**config.mk**
```make
export PLATFORM = asap7
export DESIGN_NAME = blink_round_ctrl
export DESIGN_NICKNAME = d
export VERILOG_FILES = /design/src/rtl/blink_round_ctrl.sv
export SDC_FILE = /design/constraint.sdc
export NUM_CORES = 1
export LEC_CHECK = 0
export ABC_AREA = 1
export BUFFER_PORTS_ARGS = -buffer_cell BUFx2_ASAP7_75t_R
export CORE_ASPECT_RATIO = 0.6
export CORE_MARGIN = 1.2
export CORE_UTILIZATION = 60
export CORNER = TC
export DETAILED_ROUTE_END_ITERATION = 10
export PLACE_DENSITY = 0.9
export RECOVER_POWER = 100
export SYNTH_ARGS = -nofsm -noshare
export SYNTH_HDL_FRONTEND = slang
export SYNTH_SLANG_ARGS = --single-unit
```
**constraint.sdc**
```tcl
# times in ps, capacitances in fF
create_clock -name clk -period 480 [get_ports clk]
set_clock_uncertainty 15 [all_clocks]
set_input_delay 48 -clock clk [delete_from_list [all_inputs] [get_ports clk]]
set_output_delay 48 -clock clk [all_outputs]
set_load 5 [all_outputs]
```
**src/rtl/blink_round_ctrl.sv**
```systemverilog
// Blink game challenge controller: LFSR target, blink show, checker handshake, scoring.
// Optional BLINK_DEBOUNCE_EN adds a stable-level debouncer on the synchronized button.
module blink_round_ctrl #(
    parameter int unsigned BLINK_CYCLES    = 25_000_000,
    parameter int unsigned SHOW_BLINKS     = 3,
    parameter logic [15:0] SEED            = 16'hACE1,
    parameter int unsigned DEBOUNCE_CYCLES = 1_000_000
) (
    input  logic        clk,
    input  logic        rst_n,
    input  logic        btn,
    output logic [15:0] led,
    output logic [15:0] target,
    output logic        check_req,
    input  logic        result_valid,
    input  logic        result_ok,
    output logic [7:0]  score,
    output logic        game_over
);

    localparam logic [2:0] S_IDLE   = 3'd0;
    localparam logic [2:0] S_SHOW   = 3'd1;
    localparam logic [2:0] S_WAIT   = 3'd2;
    localparam logic [2:0] S_CHECK  = 3'd3;
    localparam logic [2:0] S_RESULT = 3'd4;

    localparam logic [15:0] SEED_INIT  = (SEED == 16'h0000) ? 16'h0001 : SEED;
    localparam logic [31:0] BLINK_LAST = 32'(BLINK_CYCLES - 1);
    localparam logic [31:0] HOLD_LAST  = 32'(2 * BLINK_CYCLES - 1);
    localparam logic [31:0] PHASE_LAST = 32'(2 * SHOW_BLINKS - 1);

    logic [2:0]  state_q, state_d;
    logic [15:0] lfsr_q, lfsr_d;
    logic [15:0] target_q, target_d;
    logic [7:0]  score_q, score_d;
    logic        game_over_q, game_over_d;
    logic        check_req_q, check_req_d;
    logic        ok_q, ok_d;
    logic [31:0] cnt_q, cnt_d;
    logic [31:0] phase_q, phase_d;
    logic        sync1_q, sync2_q, lvl_prev_q;
    logic        btn_lvl;
    logic        press;
    logic [15:0] lfsr_adv;

    always_ff @(posedge clk or negedge rst_n) begin
        if (!rst_n) begin
            sync1_q    <= 1'b0;
            sync2_q    <= 1'b0;
            lvl_prev_q <= 1'b0;
        end else begin
            sync1_q    <= btn;
            sync2_q    <= sync1_q;
            lvl_prev_q <= btn_lvl;
        end
    end

`ifdef BLINK_DEBOUNCE_EN
    localparam logic [31:0] DB_LAST = 32'(DEBOUNCE_CYCLES - 1);

    logic        db_lvl_q;
    logic [31:0] db_cnt_q;

    // Level is accepted once it has differed from the current debounced level for DEBOUNCE_CYCLES clocks.
    always_ff @(posedge clk or negedge rst_n) begin
        if (!rst_n) begin
            db_lvl_q <= 1'b0;
            db_cnt_q <= '0;
        end else if (sync2_q == db_lvl_q) begin
            db_cnt_q <= '0;
        end else if (db_cnt_q == DB_LAST) begin
            db_lvl_q <= sync2_q;
            db_cnt_q <= '0;
        end else begin
            db_cnt_q <= db_cnt_q + 32'd1;
        end
    end

    assign btn_lvl = db_lvl_q;
`else
    logic unused_debounce_cfg;
    assign unused_debounce_cfg = ^DEBOUNCE_CYCLES;
    assign btn_lvl             = sync2_q;
`endif

    assign press    = btn_lvl & ~lvl_prev_q;
    assign lfsr_adv = lfsr_q[0] ? ((lfsr_q >> 1) ^ 16'hB400) : (lfsr_q >> 1);

    always_comb begin
        state_d     = state_q;
        lfsr_d      = lfsr_q;
        target_d    = target_q;
        score_d     = score_q;
        game_over_d = game_over_q;
        check_req_d = 1'b0;
        ok_d        = ok_q;
        cnt_d       = cnt_q;
        phase_d     = phase_q;
        case (state_q)
            S_IDLE: begin
                if (press) begin
                    state_d     = S_SHOW;
                    lfsr_d      = lfsr_adv;
                    target_d    = lfsr_adv;
                    score_d     = '0;
                    game_over_d = 1'b0;
                    cnt_d       = '0;
                    phase_d     = '0;
                end
            end
            S_SHOW: begin
                if (cnt_q == BLINK_LAST) begin
                    cnt_d = '0;
                    if (phase_q == PHASE_LAST) begin
                        state_d = S_WAIT;
                        phase_d = '0;
                    end else begin
                        phase_d = phase_q + 32'd1;
                    end
                end else begin
                    cnt_d = cnt_q + 32'd1;
                end
            end
            S_WAIT: begin
                if (press) begin
                    state_d     = S_CHECK;
                    check_req_d = 1'b1;
                end
            end
            S_CHECK: begin
                if (result_valid) begin
                    state_d = S_RESULT;
                    ok_d    = result_ok;
                    cnt_d   = '0;
                    if (result_ok && (score_q != 8'hFF)) begin
                        score_d = score_q + 8'd1;
                    end
                end
            end
            S_RESULT: begin
                if (cnt_q == HOLD_LAST) begin
                    cnt_d = '0;
                    if (ok_q) begin
                        state_d  = S_SHOW;
                        lfsr_d   = lfsr_adv;
                        target_d = lfsr_adv;
                        phase_d  = '0;
                    end else begin
                        state_d     = S_IDLE;
                        game_over_d = 1'b1;
                    end
                end else begin
                    cnt_d = cnt_q + 32'd1;
                end
            end
            default: state_d = S_IDLE;
        endcase
    end

    always_ff @(posedge clk or negedge rst_n) begin
        if (!rst_n) begin
            state_q     <= S_IDLE;
            lfsr_q      <= SEED_INIT;
            target_q    <= '0;
            score_q     <= '0;
            game_over_q <= 1'b0;
            check_req_q <= 1'b0;
            ok_q        <= 1'b0;
            cnt_q       <= '0;
            phase_q     <= '0;
        end else begin
            state_q     <= state_d;
            lfsr_q      <= lfsr_d;
            target_q    <= target_d;
            score_q     <= score_d;
            game_over_q <= game_over_d;
            check_req_q <= check_req_d;
            ok_q        <= ok_d;
            cnt_q       <= cnt_d;
            phase_q     <= phase_d;
        end
    end

    // Even phases are the on-phases of the blink sequence.
    always_comb begin
        led = '0;
        case (state_q)
            S_SHOW:   led = phase_q[0] ? 16'h0000 : target_q;
            S_RESULT: led = ok_q ? 16'hFFFF : 16'h8001;
            default:  led = '0;
        endcase
    end

    assign target    = target_q;
    assign check_req = check_req_q;
    assign score     = score_q;
    assign game_over = game_over_q;

endmodule

```
Word level (Yosys, flattened, before mapping)
Index checks and enable logic that the tools add are counted. Widths: inputs -> output; s select.

Logic and storage cells: 84. Bits of input ports: 5. Output and inout bits: 42. Bits in registers: 113.

Equality and inequality tests: 17. Muxes and demuxes: 36. Bitwise gates (word level): 3. $add $sub $neg: 3. Reduce and logical (&&, ||, !) cells: 13.

Operators by type and width (number): $mux 32 (8); $pmux 32 s4 (1); $pmux 32 s3 (1); $mux 16 (5); $add 32x1->32 const B (2); $pmux 16 s2 (2); $eq 32x25->1 const B (1); $eq 32x26->1 const B (1); $eq 32x3->1 const B (1); $mux 8 (3); $mux 3 (6); $ne 2x2->1 const B (9); $pmux 8 s2 (1); $mux 15 (1); $pmux 3 s5 (1); $reduce_and 4->1 (3); $add 8x1->8 const B (1); $ne 8x8->1 const B (1); $eq 3x2->1 const B (2); $mux 1 (6); $reduce_and 6->1 (1); $reduce_and 5->1 (1); $not 3->4 (1); $reduce_bool 2->1 (2); other kinds (11) (11).

Longest topological paths before layout
Gate-level depths: netlist of the first run.

Depth after elaboration: 5. Depth in mapped cells: 11. Gate-level depth less buffers: 10.

Least setup slack after synthesis of the first run
OpenSTA, ideal clock, no wires.

Path type: reg2reg. Start: register state_q[0]. End: register phase_q[10]. Cell stages (with the launch flop): 10. Required time: 438.3 ps. Path buffers: 1. Arrival: 310.8 ps. Library setup time: 26.7 ps. Period minus slack after synthesis: 352.4 ps. Setup slack: 127.6 ps. Path through: DFFASRHQNx1 INVx1 AND3x2 INVx1 AOI21x1 NOR2x2 NAND2x2 BUFx3 NAND2x1 OAI21x1.

Longest elaborated chain between the ends: 3. Elaborated cells on any way between the ends: 10. Classes of those cells: eq/ne: 6; mux: 1; reduce/logical: 3.

RTL lines: start: declaration (line 32) `logic [2:0] state_q, state_d;`; start signal: assignment (line 172) `state_q <= state_d;`; $eq 3x3->1, or another cell as far along (line 99) `case (state_q)`; $ne 2x2->1 (no line) or $reduce_bool 3->1 (tied branches); $reduce_and 5->1 (no line); end signal: assignment (line 180) `phase_q <= phase_d;`; end: declaration (line 40) `logic [31:0] phase_q, phase_d;`.

Parallel ways exist; a longest one is shown, timed or not. A chain may end at the register's enable or synchronous reset.

Worst setup path in the final report of the first run
Start: register cnt_q[19]. End: register phase_q[9].

Longest elaborated chain between the ends: 3. Elaborated cells on any way between the ends: 5. Classes of those cells: eq/ne: 4; reduce/logical: 1.

RTL lines: start: declaration (line 39) `logic [31:0] cnt_q, cnt_d;`; start signal: assignment (line 179) `cnt_q <= cnt_d;`; $eq 32x26->1 or $eq 32x25->1 (tied branches) (line 141, 112); $ne 2x2->1 (no line); $reduce_and 5->1 (no line) (*).

Every way passes the cells marked *; elsewhere a longest branch is shown, timed or not.

==> impl_metrics.csv, run 1 <==
group,metric,value,unit
min_path,hold_end,"ok_q",
critical_path,crit_family,"simple AND/OR/NAND/NOR gates",
route,routed_wl,1.98,mm
cts,clock_path_buffers,2,
cts,cts_sinks,105,
run_status,failed_checks,"max-slew violations",
min_path,min_from,"result_ok",
cts,cts_resized,0,
layout,areaGrowthSynthToFinish,9.39,%
floorplan,core,178,µm²
floorplan,die_area,255,µm²
grt,grt_pass1_wl,3.24,mm
floorplan,num_rows,38,
layout,drive_above_1_share,0.153,
critical_path,worstPathArrival,476,ps
sta,setup_viol,0,
layout,diodes,0,
synthesis,yosysWarnings,1,
cts,cts_tree,"built",
min_path,hp-class,"input port to flop",
power,power_density,6890,mW/mm²
critical_path,cp-end-kind,"flop",
critical_path,crit_buf_inv,2,
sta,rsz0062_at_grt,"false",
sta,clock.fmax,2270,MHz
critical_path,worst-path-stages,11,
floorplan,die_h,12.9,µm
critical_path,path_cells,"INVx1, NAND2x1, NOR2x1, NAND2x1, NOR2x1, AOI21x1, NOR2x2, NAND2x2, BUFx6f, NAND2x1, OAI21x1",
run_status,outcome,"finished, violations left",
layout,nets,996,
critical_path,path_class,"flop to flop",
sta,slew_violations,33,
route,drtIter0Drc,156,
power,leakage,86.6,nW
sta,hold_viol_final,0,
sta,setup_tns,0,ps
sta,min_period,441,ps
critical_path,crit_path_top_delay_cell,"DFFASRHQNx1",
grt,grt_pass1_vias,6506,
route,drc,0,
critical_path,critPathRequiredTime,515,ps
cts,cts_inserted_buffers,9,
place,dp_hpwl,1.49,mm
grt,grt_use_total,0.0973,
cts,h-tree-depth,3,
power,peakVddDrop,0.00321,V
synthesis,postSynthCellCount,850,
critical_path,slowest_delay,85,ps
place,placed_cells,1050,
route,avgViaCountPerCell,6.93,
cts,postCtsSetupBuffers,0,
synthesis,syn_area,110,µm²
synthesis,ys_seq_area_frac,0.363,
cts,cts_hold_buf,5,
place,portBuffers,46,
critical_path,crit-reg2reg-capture,"phase_q[9]",
flow_run,maxCapViolCount,0,
grt,grt_max_degree,65,
sta,max-slew-margin-rel,-0.0259,
critical_path,cp_max_fo,17,
route,drt_pass1_iterations,4,
critical_path,cp_common_cell,"NAND2x1",
route,ant_nets,0,
grt,grt-ovfl-total,0,
sta,worstMarginPinSlew,328,ps
critical_path,start_kind,"flop",
cts,path_clk_slew,33,ps
floorplan,die_w,19.8,µm
floorplan,initial_utilization,0.614,
min_path,hold_depth,3,
cts,cts-root-buf,"BUFx4",
critical_path,worstRegToRegCells,11,
route,via_count,7432,
synthesis,synth_cell_types,33,
layout,finalNonFillerCells,1072,
critical_path,ff2ff_setup_slack,39,ps
synthesis,ys_ff_latch,105,
synthesis,syn_area_per_cell,0.129,µm²
place,gp_congestion,0.578,
route,wire_per_inst,1.85,µm
sta,min_period_over_period,0.918,
critical_path,rr_startpoint,"cnt_q[19]",
cts,clock_latency,71,ps
floorplan,pin_count,47,
## cell usage after synthesis
master / n / area, µm²
TIEHIx1: 1 / 0.0437
AND2x4: 2 / 0.292
NOR2x2: 3 / 0.437
NAND2x2: 3 / 0.437
AO21x1: 33 / 2.89
BUFx2: 22 / 1.60
BUFx4f: 3 / 0.350
AND4x1: 6 / 0.612
AO22x1: 5 / 0.656
OAI22x1: 8 / 1.17
AND3x1: 31 / 2.71
OAI21x1: 84 / 9.80
OA21x2: 6 / 0.612
AND2x2: 22 / 1.92
AO31x2: 1 / 0.233
INVx2: 19 / 1.11
NAND2x1: 177 / 15.5
AOI211x1: 1 / 0.175
NOR2x1: 104 / 9.10
OR2x2: 4 / 0.350
OR4x1: 2 / 0.204
XOR2x2: 23 / 3.69
OR3x1: 15 / 1.31
AOI21x1: 14 / 1.63
INVx3: 1 / 0.0729
BUFx3: 7 / 0.612
NAND3x1: 28 / 4.49
XNOR2x2: 4 / 0.642
DFFASRHQNx1: 105 / 39.8
AND3x2: 1 / 0.102
NOR3x1: 14 / 2.25
BUFx6f: 4 / 0.583
INVx1: 97 / 4.24
## per-layer routing
layer | part of all wire | global-route usage | wire (µm) | up-vias
M5 | 0.018 | 0.0156 | 36 | 0
M6 | 0 | 0 | 0 | 0
M3 | 0.45 | 0.172 | 895 | 517
M7 | 0 | 0 | 0 | -
M2 | 0.40 | 0.268 | 799 | 4016
M4 | 0.13 | 0.0244 | 249 | 51
M1 | - | - | - | 2848
## worst reg2reg max path, delay by kind of cell, from the launching register on
| family | cells | stage delay (ps) |
|---|---|---|
| AND/OR/NAND/NOR | 7 | 202 |
| flip-flops | 1 | 85 |
| buffers and inverters | 2 | 78 |
| AO/OA/AOI/OAI | 2 | 41 |
## final cells by class
cell class                      count  area, µm²
Clock inverter                      5       1.01
Inverter                          117       5.21
Sequential cell                   105       39.8
Fill cell                         885       58.5
Timing Repair Buffer               62       4.72
Tap cell                           76       2.22
Tie cell                          105       4.59
Multi-Input combinational cell    591       61.2
Clock buffer                       11       1.17
## flip-flops by register name (all words and copies together), names as in the netlist
signal	count
cnt_q	32
check_req	1
btn_lvl	1
lvl_prev_q	1
ok_q	1
phase_q	32
sync1_q	1
target	8
score	8
lfsr_q	16
game_over	1
state_q	3
## layout by cell type, fill, tap and decap left out, types with 2 or more instances in the layout
cell type / n
AO21x1: 33
NOR2x2: 3
OR4x1: 2
AND2x2: 22
INVx2: 4
OAI22x1: 8
AOI21x1: 14
BUFx2: 57
BUFx6f: 2
DFFASRHQNx1: 105
NAND2x1: 177
XOR2x2: 23
NAND2x2: 3
CKINVDCx6p67: 2
NOR3x1: 14
BUFx4: 9
OR2x2: 4
AND4x1: 6
NOR2x1: 104
XNOR2x2: 4
OA21x2: 6
OAI21x1: 84
AND3x1: 31
INVx1: 112
AO22x1: 5
OR3x1: 15
TIEHIx1: 105
AND2x4: 2
NAND3x1: 28
BUFx3: 4
## cells by family after synthesis
family,Yosys count,synth area share
xor+xnor,27,0.0395
other cells,1,0.000399
flops,105,0.363
buf+inv,153,0.0782
compound gates,152,0.157
simple gates,412,0.362
## where the power goes
part	leakage [nW]	total, W	switching [W]	internal (W)
clock	2.12	0.000147	0.0000957	0.0000509
sequential	15.0	0.000235	0.0000378	0.000197
combinational	69.4	0.000445	0.000336	0.000109
## worst max path at each step
stage,startpoint,end,slack [ps]
after global routing,state_q[2],cnt_q[4],22
after global placement,cnt_q[19],phase_q[22],60
after CTS,state_q[0],cnt_q[4],50
after floorplan,state_q[0],phase_q[10],128
after detailed placement,state_q[0],cnt_q[4],53
final,cnt_q[19],phase_q[9],39
## stage by stage
step	setup WS, ps	area (µm²)	util	total power (W)	hold WS, ps
final	39.2	120	0.672	0.000826	6.62
after global routing	21.8	120	0.672	0.000858	3.65
after CTS	49.7	120	0.674	0.000833	2.53
after detailed placement	52.6	118	0.660	0.000687	32.5
after global placement	59.6	118	0.660	0.000681	32.9
after floorplan	128	114	-	0.000646	6.33
(Power assumes the default switching activity.)
==> run 2, diff against run 1 <==
--- a/config.mk
+++ b/config.mk
@@ -7,7 +7,8 @@
 export LEC_CHECK = 0
 export ABC_AREA = 1
 export BUFFER_PORTS_ARGS = -buffer_cell BUFx2_ASAP7_75t_R
-export CORE_ASPECT_RATIO = 0.6
+export CAP_MARGIN = 40
+export CORE_ASPECT_RATIO = 1.5
 export CORE_MARGIN = 1.2
 export CORE_UTILIZATION = 60
 export CORNER = TC
==> constraint.sdc (replaced) <==
# times in ps, capacitances in fF
create_clock -name clk -period 510 [get_ports clk]
set_clock_uncertainty 15 [all_clocks]
set_input_delay 51 -clock clk [delete_from_list [all_inputs] [get_ports clk]]
set_output_delay 51 -clock clk [all_outputs]
set_load 5 [all_outputs]
==> run 2 against run 1 <==
Against the previous run:
- the flow now finishes without violations
- fmax down 3.2%
- critical path type unchanged
- critical endpoint is now phase_q[18]
- setup slack improved by 16 ps
- non-clock buffer count grew 1
- via count is 2.1% lower
- cell count is 4.2% higher
==> impl_metrics.csv, run 2 (synthesis results as in run 1) <==
group,metric,value,unit
run_status,outcome,"complete, no violations",
cts,clock_path_buffers,2,
layout,final_cell_mix,"NAND2x1 (178), INVx1 (112), NOR2x1 (105), DFFASRHQNx1 (105), TIEHIx1 (105)",
place,portBuffers,46,
cts,cts_sinks,105,
critical_path,path_class,"flop to flop",
sta,slew_violations,0,
critical_path,crit_buf_inv,2,
floorplan,pin_count,47,
power,leakage,86.4,nW
grt,grt_pass1_wl,3.18,mm
sta,max-slew-margin-rel,0.261,
min_path,hold_depth,3,
layout,top_regs,"cnt_q (32), phase_q (32), lfsr_q (16)",
sta,hold_viol_final,0,
critical_path,critPathRequiredTime,543,ps
floorplan,die_w,13.4,µm
place,placed_cells,1094,
critical_path,cp_max_fo,15,
grt,grt_use_total,0.0931,
route,wl_m4,131,µm
min_path,min_from,"result_valid",
layout,drive_above_1_share,0.151,
min_path,hp-class,"input port to flop",
floorplan,die_area,255,µm²
critical_path,cp-end-kind,"flop",
critical_path,cp-startpoint,"cnt_q[19]",
grt,grt-ovfl-total,0,
sta,min_period_over_period,0.892,
critical_path,path_cells,"INVx1, NAND2x1, NOR2x1, NAND2x1, NOR2x1, AOI21x1, NOR2x1, NAND2x1, BUFx3, NAND2x1, OAI21x1",
cts,path_clk_slew,31,ps
layout,final_common_cell,"NAND2x1",
floorplan,die_h,19.0,µm
grt,grt_pass1_vias,6838,
route,wl_m3,1.12,mm
place,gp_congestion,0.552,
route,via_count,7275,
min_path,hold_end,"state_q[2]",
layout,diodes,0,
route,wire_per_inst,1.70,µm
route,ant_nets,0,
route,drtIter0Drc,147,
critical_path,crit-reg2reg-capture,"phase_q[18]",
floorplan,initial_utilization,0.617,
critical_path,cp_common_cell,"NAND2x1",
sta,clock.fmax,2200,MHz
route,dr.max_layer_used,"M5",
cts,cts_inserted_buffers,9,
route,drt_pass1_iterations,4,
sta,setup_tns,0,ps
layout,finalNonFillerCells,1117,
route,avgViaCountPerCell,6.51,
critical_path,ff2ff_setup_slack,55,ps
critical_path,worstRegToRegCells,11,
cts,cts-root-buf,"BUFx4",
floorplan,core,178,µm²
place,dp_hpwl,1.47,mm
sta,setup_viol,0,
cts,h-tree-depth,3,
power,power_density,6400,mW/mm²
cts,clock_latency,69,ps
floorplan,num_rows,60,
critical_path,slowest_delay,84,ps
route,wl_m2,604,µm
grt,grt_max_degree,47,
cts,cts_tree,"built",
route,routed_wl,1.90,mm
route,drc,0,
layout,nets,997,
layout,fillers,959,
flow_run,maxCapViolCount,0,
sta,worstMarginPinSlew,236,ps
critical_path,rr_startpoint,"cnt_q[19]",
critical_path,start_kind,"flop",
layout,areaGrowthSynthToFinish,10.1,%
critical_path,worstPathArrival,488,ps
critical_path,crit_path_top_delay_cell,"DFFASRHQNx1",
power,peakVddDrop,0.00319,V
sta,min_period,455,ps
sta,rsz0062_at_grt,"false",
critical_path,crit_family,"simple AND/OR/NAND/NOR gates",
## run 2: cell types whose count changed in the layout (fill, tap and decap cells not counted), sizes merged
| cell | change |
|---|---|
| CKINVDC | -2 |
| BUF | +3 |
## run 2: how the worst max path moves through the flow
stage	to	slack, ps	cells past startpoint
2_1_floorplan	phase_q[10]	158	9
3_3_place_gp	cnt_q[4]	84	7
3_5_place_dp	cnt_q[4]	79	7
4_1_cts	cnt_q[4]	76	7
5_1_grt	phase_q[18]	39	11
6_report	phase_q[18]	55	11
## run 2: worst register-to-register path: cells and delay by family, from the launching register on
family | cells | stage delay (ps)
AOI/OAI and AO/OA | 2 | 39
and+or+nand+nor | 7 | 211
buffers and inverters | 2 | 86
DFF | 1 | 84
## run 2: area by class of cell
class | count | area [µm²] | area share
Clock inverter | 3 | 0.233 | 0.00193
Tap cell | 120 | 3.50 | 0.0290
Timing Repair Buffer | 63 | 4.69 | 0.0389
Clock buffer | 13 | 1.60 | 0.0133
Multi-Input combinational cell | 591 | 61.1 | 0.506
Inverter | 117 | 5.21 | 0.0431
Sequential cell | 105 | 39.8 | 0.330
Tie cell | 105 | 4.59 | 0.0380
## run 2: power breakdown
group | total [W] | leakage, nW | switching [W] | internal, W
registers | 0.000220 | 15.0 | 0.0000348 | 0.000185
clock network | 0.000142 | 2.32 | 0.0000807 | 0.0000610
logic | 0.000411 | 69.0 | 0.000310 | 0.000101
## run 2: layer usage
layer | up-vias | track usage
M1 | 2850 | -
M2 | 4060 | 0.185
M3 | 310 | 0.220
M4 | 55 | 0.0171
M5 | 0 | 0.0244
M6 | 0 | 0
M7 | - | 0
## run 2: per-stage QoR
step	cell area, µm²	setup slack (ps)	power [W]	utilization	hold WS (ps)
global placement	119	83.6	0.000638	0.669	31.9
floorplan	114	158	0.000608	-	9.33
detailed placement	119	79.0	0.000644	0.671	32.1
global route	121	38.9	0.000802	0.680	8.55
CTS	122	76.0	0.000783	0.685	8.52
finish	121	54.8	0.000773	0.680	12.1
## run 2: timing repair
item / in CTS / in global routing
hold endpoints to repair: 20 / 0
resized for setup: 0 / 0
hold buffers: 7 / 0
setup buffers: 0 / 0
==> run 3, diff against run 2 <==
--- a/config.mk
+++ b/config.mk
@@ -10,10 +10,9 @@
 export CAP_MARGIN = 40
 export CORE_ASPECT_RATIO = 1.5
 export CORE_MARGIN = 1.2
-export CORE_UTILIZATION = 60
+export CORE_UTILIZATION = 40
 export CORNER = TC
 export DETAILED_ROUTE_END_ITERATION = 10
-export PLACE_DENSITY = 0.9
 export RECOVER_POWER = 100
 export SYNTH_ARGS = -nofsm -noshare
 export SYNTH_HDL_FRONTEND = slang
==> run 3 against run 2 <==
Against the previous run:
- worst hold slack lost 3.6 ps
- combinational power grew 3%
- clock power is essentially flat
- via count shrank 1.3%
- routed wire length grew 9.6%
- clock-buffer cell count shrank 2
- fmax grew 0.76%
- sequential power is essentially flat
- register-to-register slack gained 3 ps
- final area grew 0.71%
- power grew 1.2%
- critical path type unchanged
- critical endpoint is now phase_q[29]
==> impl_metrics.csv, run 3 (synthesis results as in run 1) <==
group,metric,value,unit
layout,nets,997,
cts,h-tree-depth,3,
critical_path,cp-end-kind,"flop",
min_path,hp-class,"input port to flop",
grt,grt_use_total,0.0732,
cts,cts_resized,0,
route,avgViaCountPerCell,6.27,
sta,setup_ws,58.3,ps
critical_path,start_kind,"flop",
route,wl_m4,94,µm
power,leakage,86.5,nW
route,wire_per_inst,1.82,µm
route,dr.max_layer_used,"M5",
sta,rsz0062_at_grt,"false",
cts,cts_tree,"built",
sta,worstMarginPinSlew,265,ps
route,drtIter0Drc,102,
critical_path,path_cells,"INVx1, NAND2x1, NOR2x1, NAND2x1, NOR2x1, AOI21x1, NOR2x1, NAND2x2, BUFx2, NAND2x1, NAND2x1",
sta,hold-worst-slack,8.54,ps
place,gp_congestion,0.566,
place,place_ws,82.8,ps
sta,hold_viol_final,0,
place,portBuffers,46,
layout,drive_above_1_share,0.152,
cts,cts-root-buf,"BUFx4",
sta,setup_tns,0,ps
floorplan,die_area,361,µm²
sta,max-slew-margin-rel,0.171,
floorplan,pin_count,47,
critical_path,worstPathArrival,489,ps
sta,setup_viol,0,
cts,cts_sinks,105,
critical_path,path_class,"flop to flop",
min_path,hold_depth,3,
place,dp_hpwl,1.58,mm
layout,areaGrowthSynthToFinish,10.9,%
floorplan,num_rows,74,
route,drt_pass1_iterations,4,
critical_path,crit_path_top_delay_cell,"DFFASRHQNx1",
critical_path,critPathRequiredTime,547,ps
cts,clock_latency,70,ps
layout,diodes,0,
floorplan,initial_utilization,0.408,
layout,register_area,39.8,µm²
layout,multiInputGateArea,61.1,µm²
floorplan,core,269,µm²
grt,grt_pass1_vias,6942,
cts,clock_path_buffers,2,
grt,grt_pass1_wl,3.38,mm
critical_path,cp_max_fo,10,
layout,final_cell_mix,"NAND2x1 (177), INVx1 (112), NOR2x1 (105), DFFASRHQNx1 (105), TIEHIx1 (105)",
critical_path,cp_common_cell,"NAND2x1",
layout,fillers,1548,
route,routed_wl,2.08,mm
layout,final_common_cell,"NAND2x1",
route,ant_nets,0,
cts,cts_hold_buf,5,
cts,postCtsSetupBuffers,0,
sta,min_period_over_period,0.886,
layout,top_regs,"cnt_q (32), phase_q (32), lfsr_q (16)",
floorplan,die_h,22.7,µm
floorplan,die_w,15.9,µm
sta,slew_violations,0,
route,drc,0,
power,power_density,6430,mW/mm²
power,peakVddDrop,0.00275,V
sta,clock.fmax,2210,MHz
sta,min_period,452,ps
grt,grt_max_degree,57,
critical_path,slowest_delay,83,ps
cts,cts_inserted_buffers,9,
run_status,outcome,"complete, no violations",
route,wl_m2,732,µm
route,via_count,7184,
route,wl_m3,1.21,mm
grt,grt-ovfl-total,0,
cts,path_clk_slew,31,ps
flow_run,maxCapViolCount,0,
critical_path,worstRegToRegCells,11,
## run 3: final timing paths
path | from | end | slack (ps)
max in group asynchronous | rst_n | cnt_q[12] | 242
hold reg to reg | sync1_q | btn_lvl | 31
setup / recovery | cnt_q[19] | phase_q[29] | 58
hold / removal | result_valid | state_q[2] | 9
min in group asynchronous | rst_n | phase_q[24] | 37
setup reg to reg | cnt_q[19] | phase_q[29] | 58
## run 3: per-stage QoR
step,utilization,instances,total power [W],instance area [µm²]
floorplan,-,954,0.000608,114
global placement,0.446,1123,0.000654,120
detailed placement,0.446,1123,0.000655,120
CTS,0.454,1144,0.000795,122
global route,0.453,1145,0.000818,122
finish,0.453,1145,0.000782,122
## run 3: layout make-up
type,instances,area share
tie,105,0.0378
clock buffer,11,0.0109
tap,148,0.0355
sequential,105,0.327
timing repair buffer,63,0.0391
inverter,117,0.0428
clock inverter,5,0.00360
multi-input combinational,591,0.503
## run 3: per-layer routing
layer	GRT usage	vias to the layer above
M1	-	2850
M2	0.145	4064
M3	0.173	221
M4	0.0139	49
M5	0.0185	0
M6	0	0
M7	0	-
## run 3: worst max-delay path, delay by kind of cell (launching register included)
kind | cells | cell delay, ps
buffers and inverters | 2 | 84
flip-flops | 1 | 83
AND/OR/NAND/NOR | 8 | 218
AO/OA/AOI/OAI | 1 | 30
## run 3: report_power, final
part	leakage, nW	switching [W]	total, W	internal, W
combinational	69.3	0.000317	0.000422	0.000105
clock	2.20	0.0000869	0.000140	0.0000535
sequential	15.0	0.0000346	0.000220	0.000185
total	86.5	0.000439	0.000782	0.000343
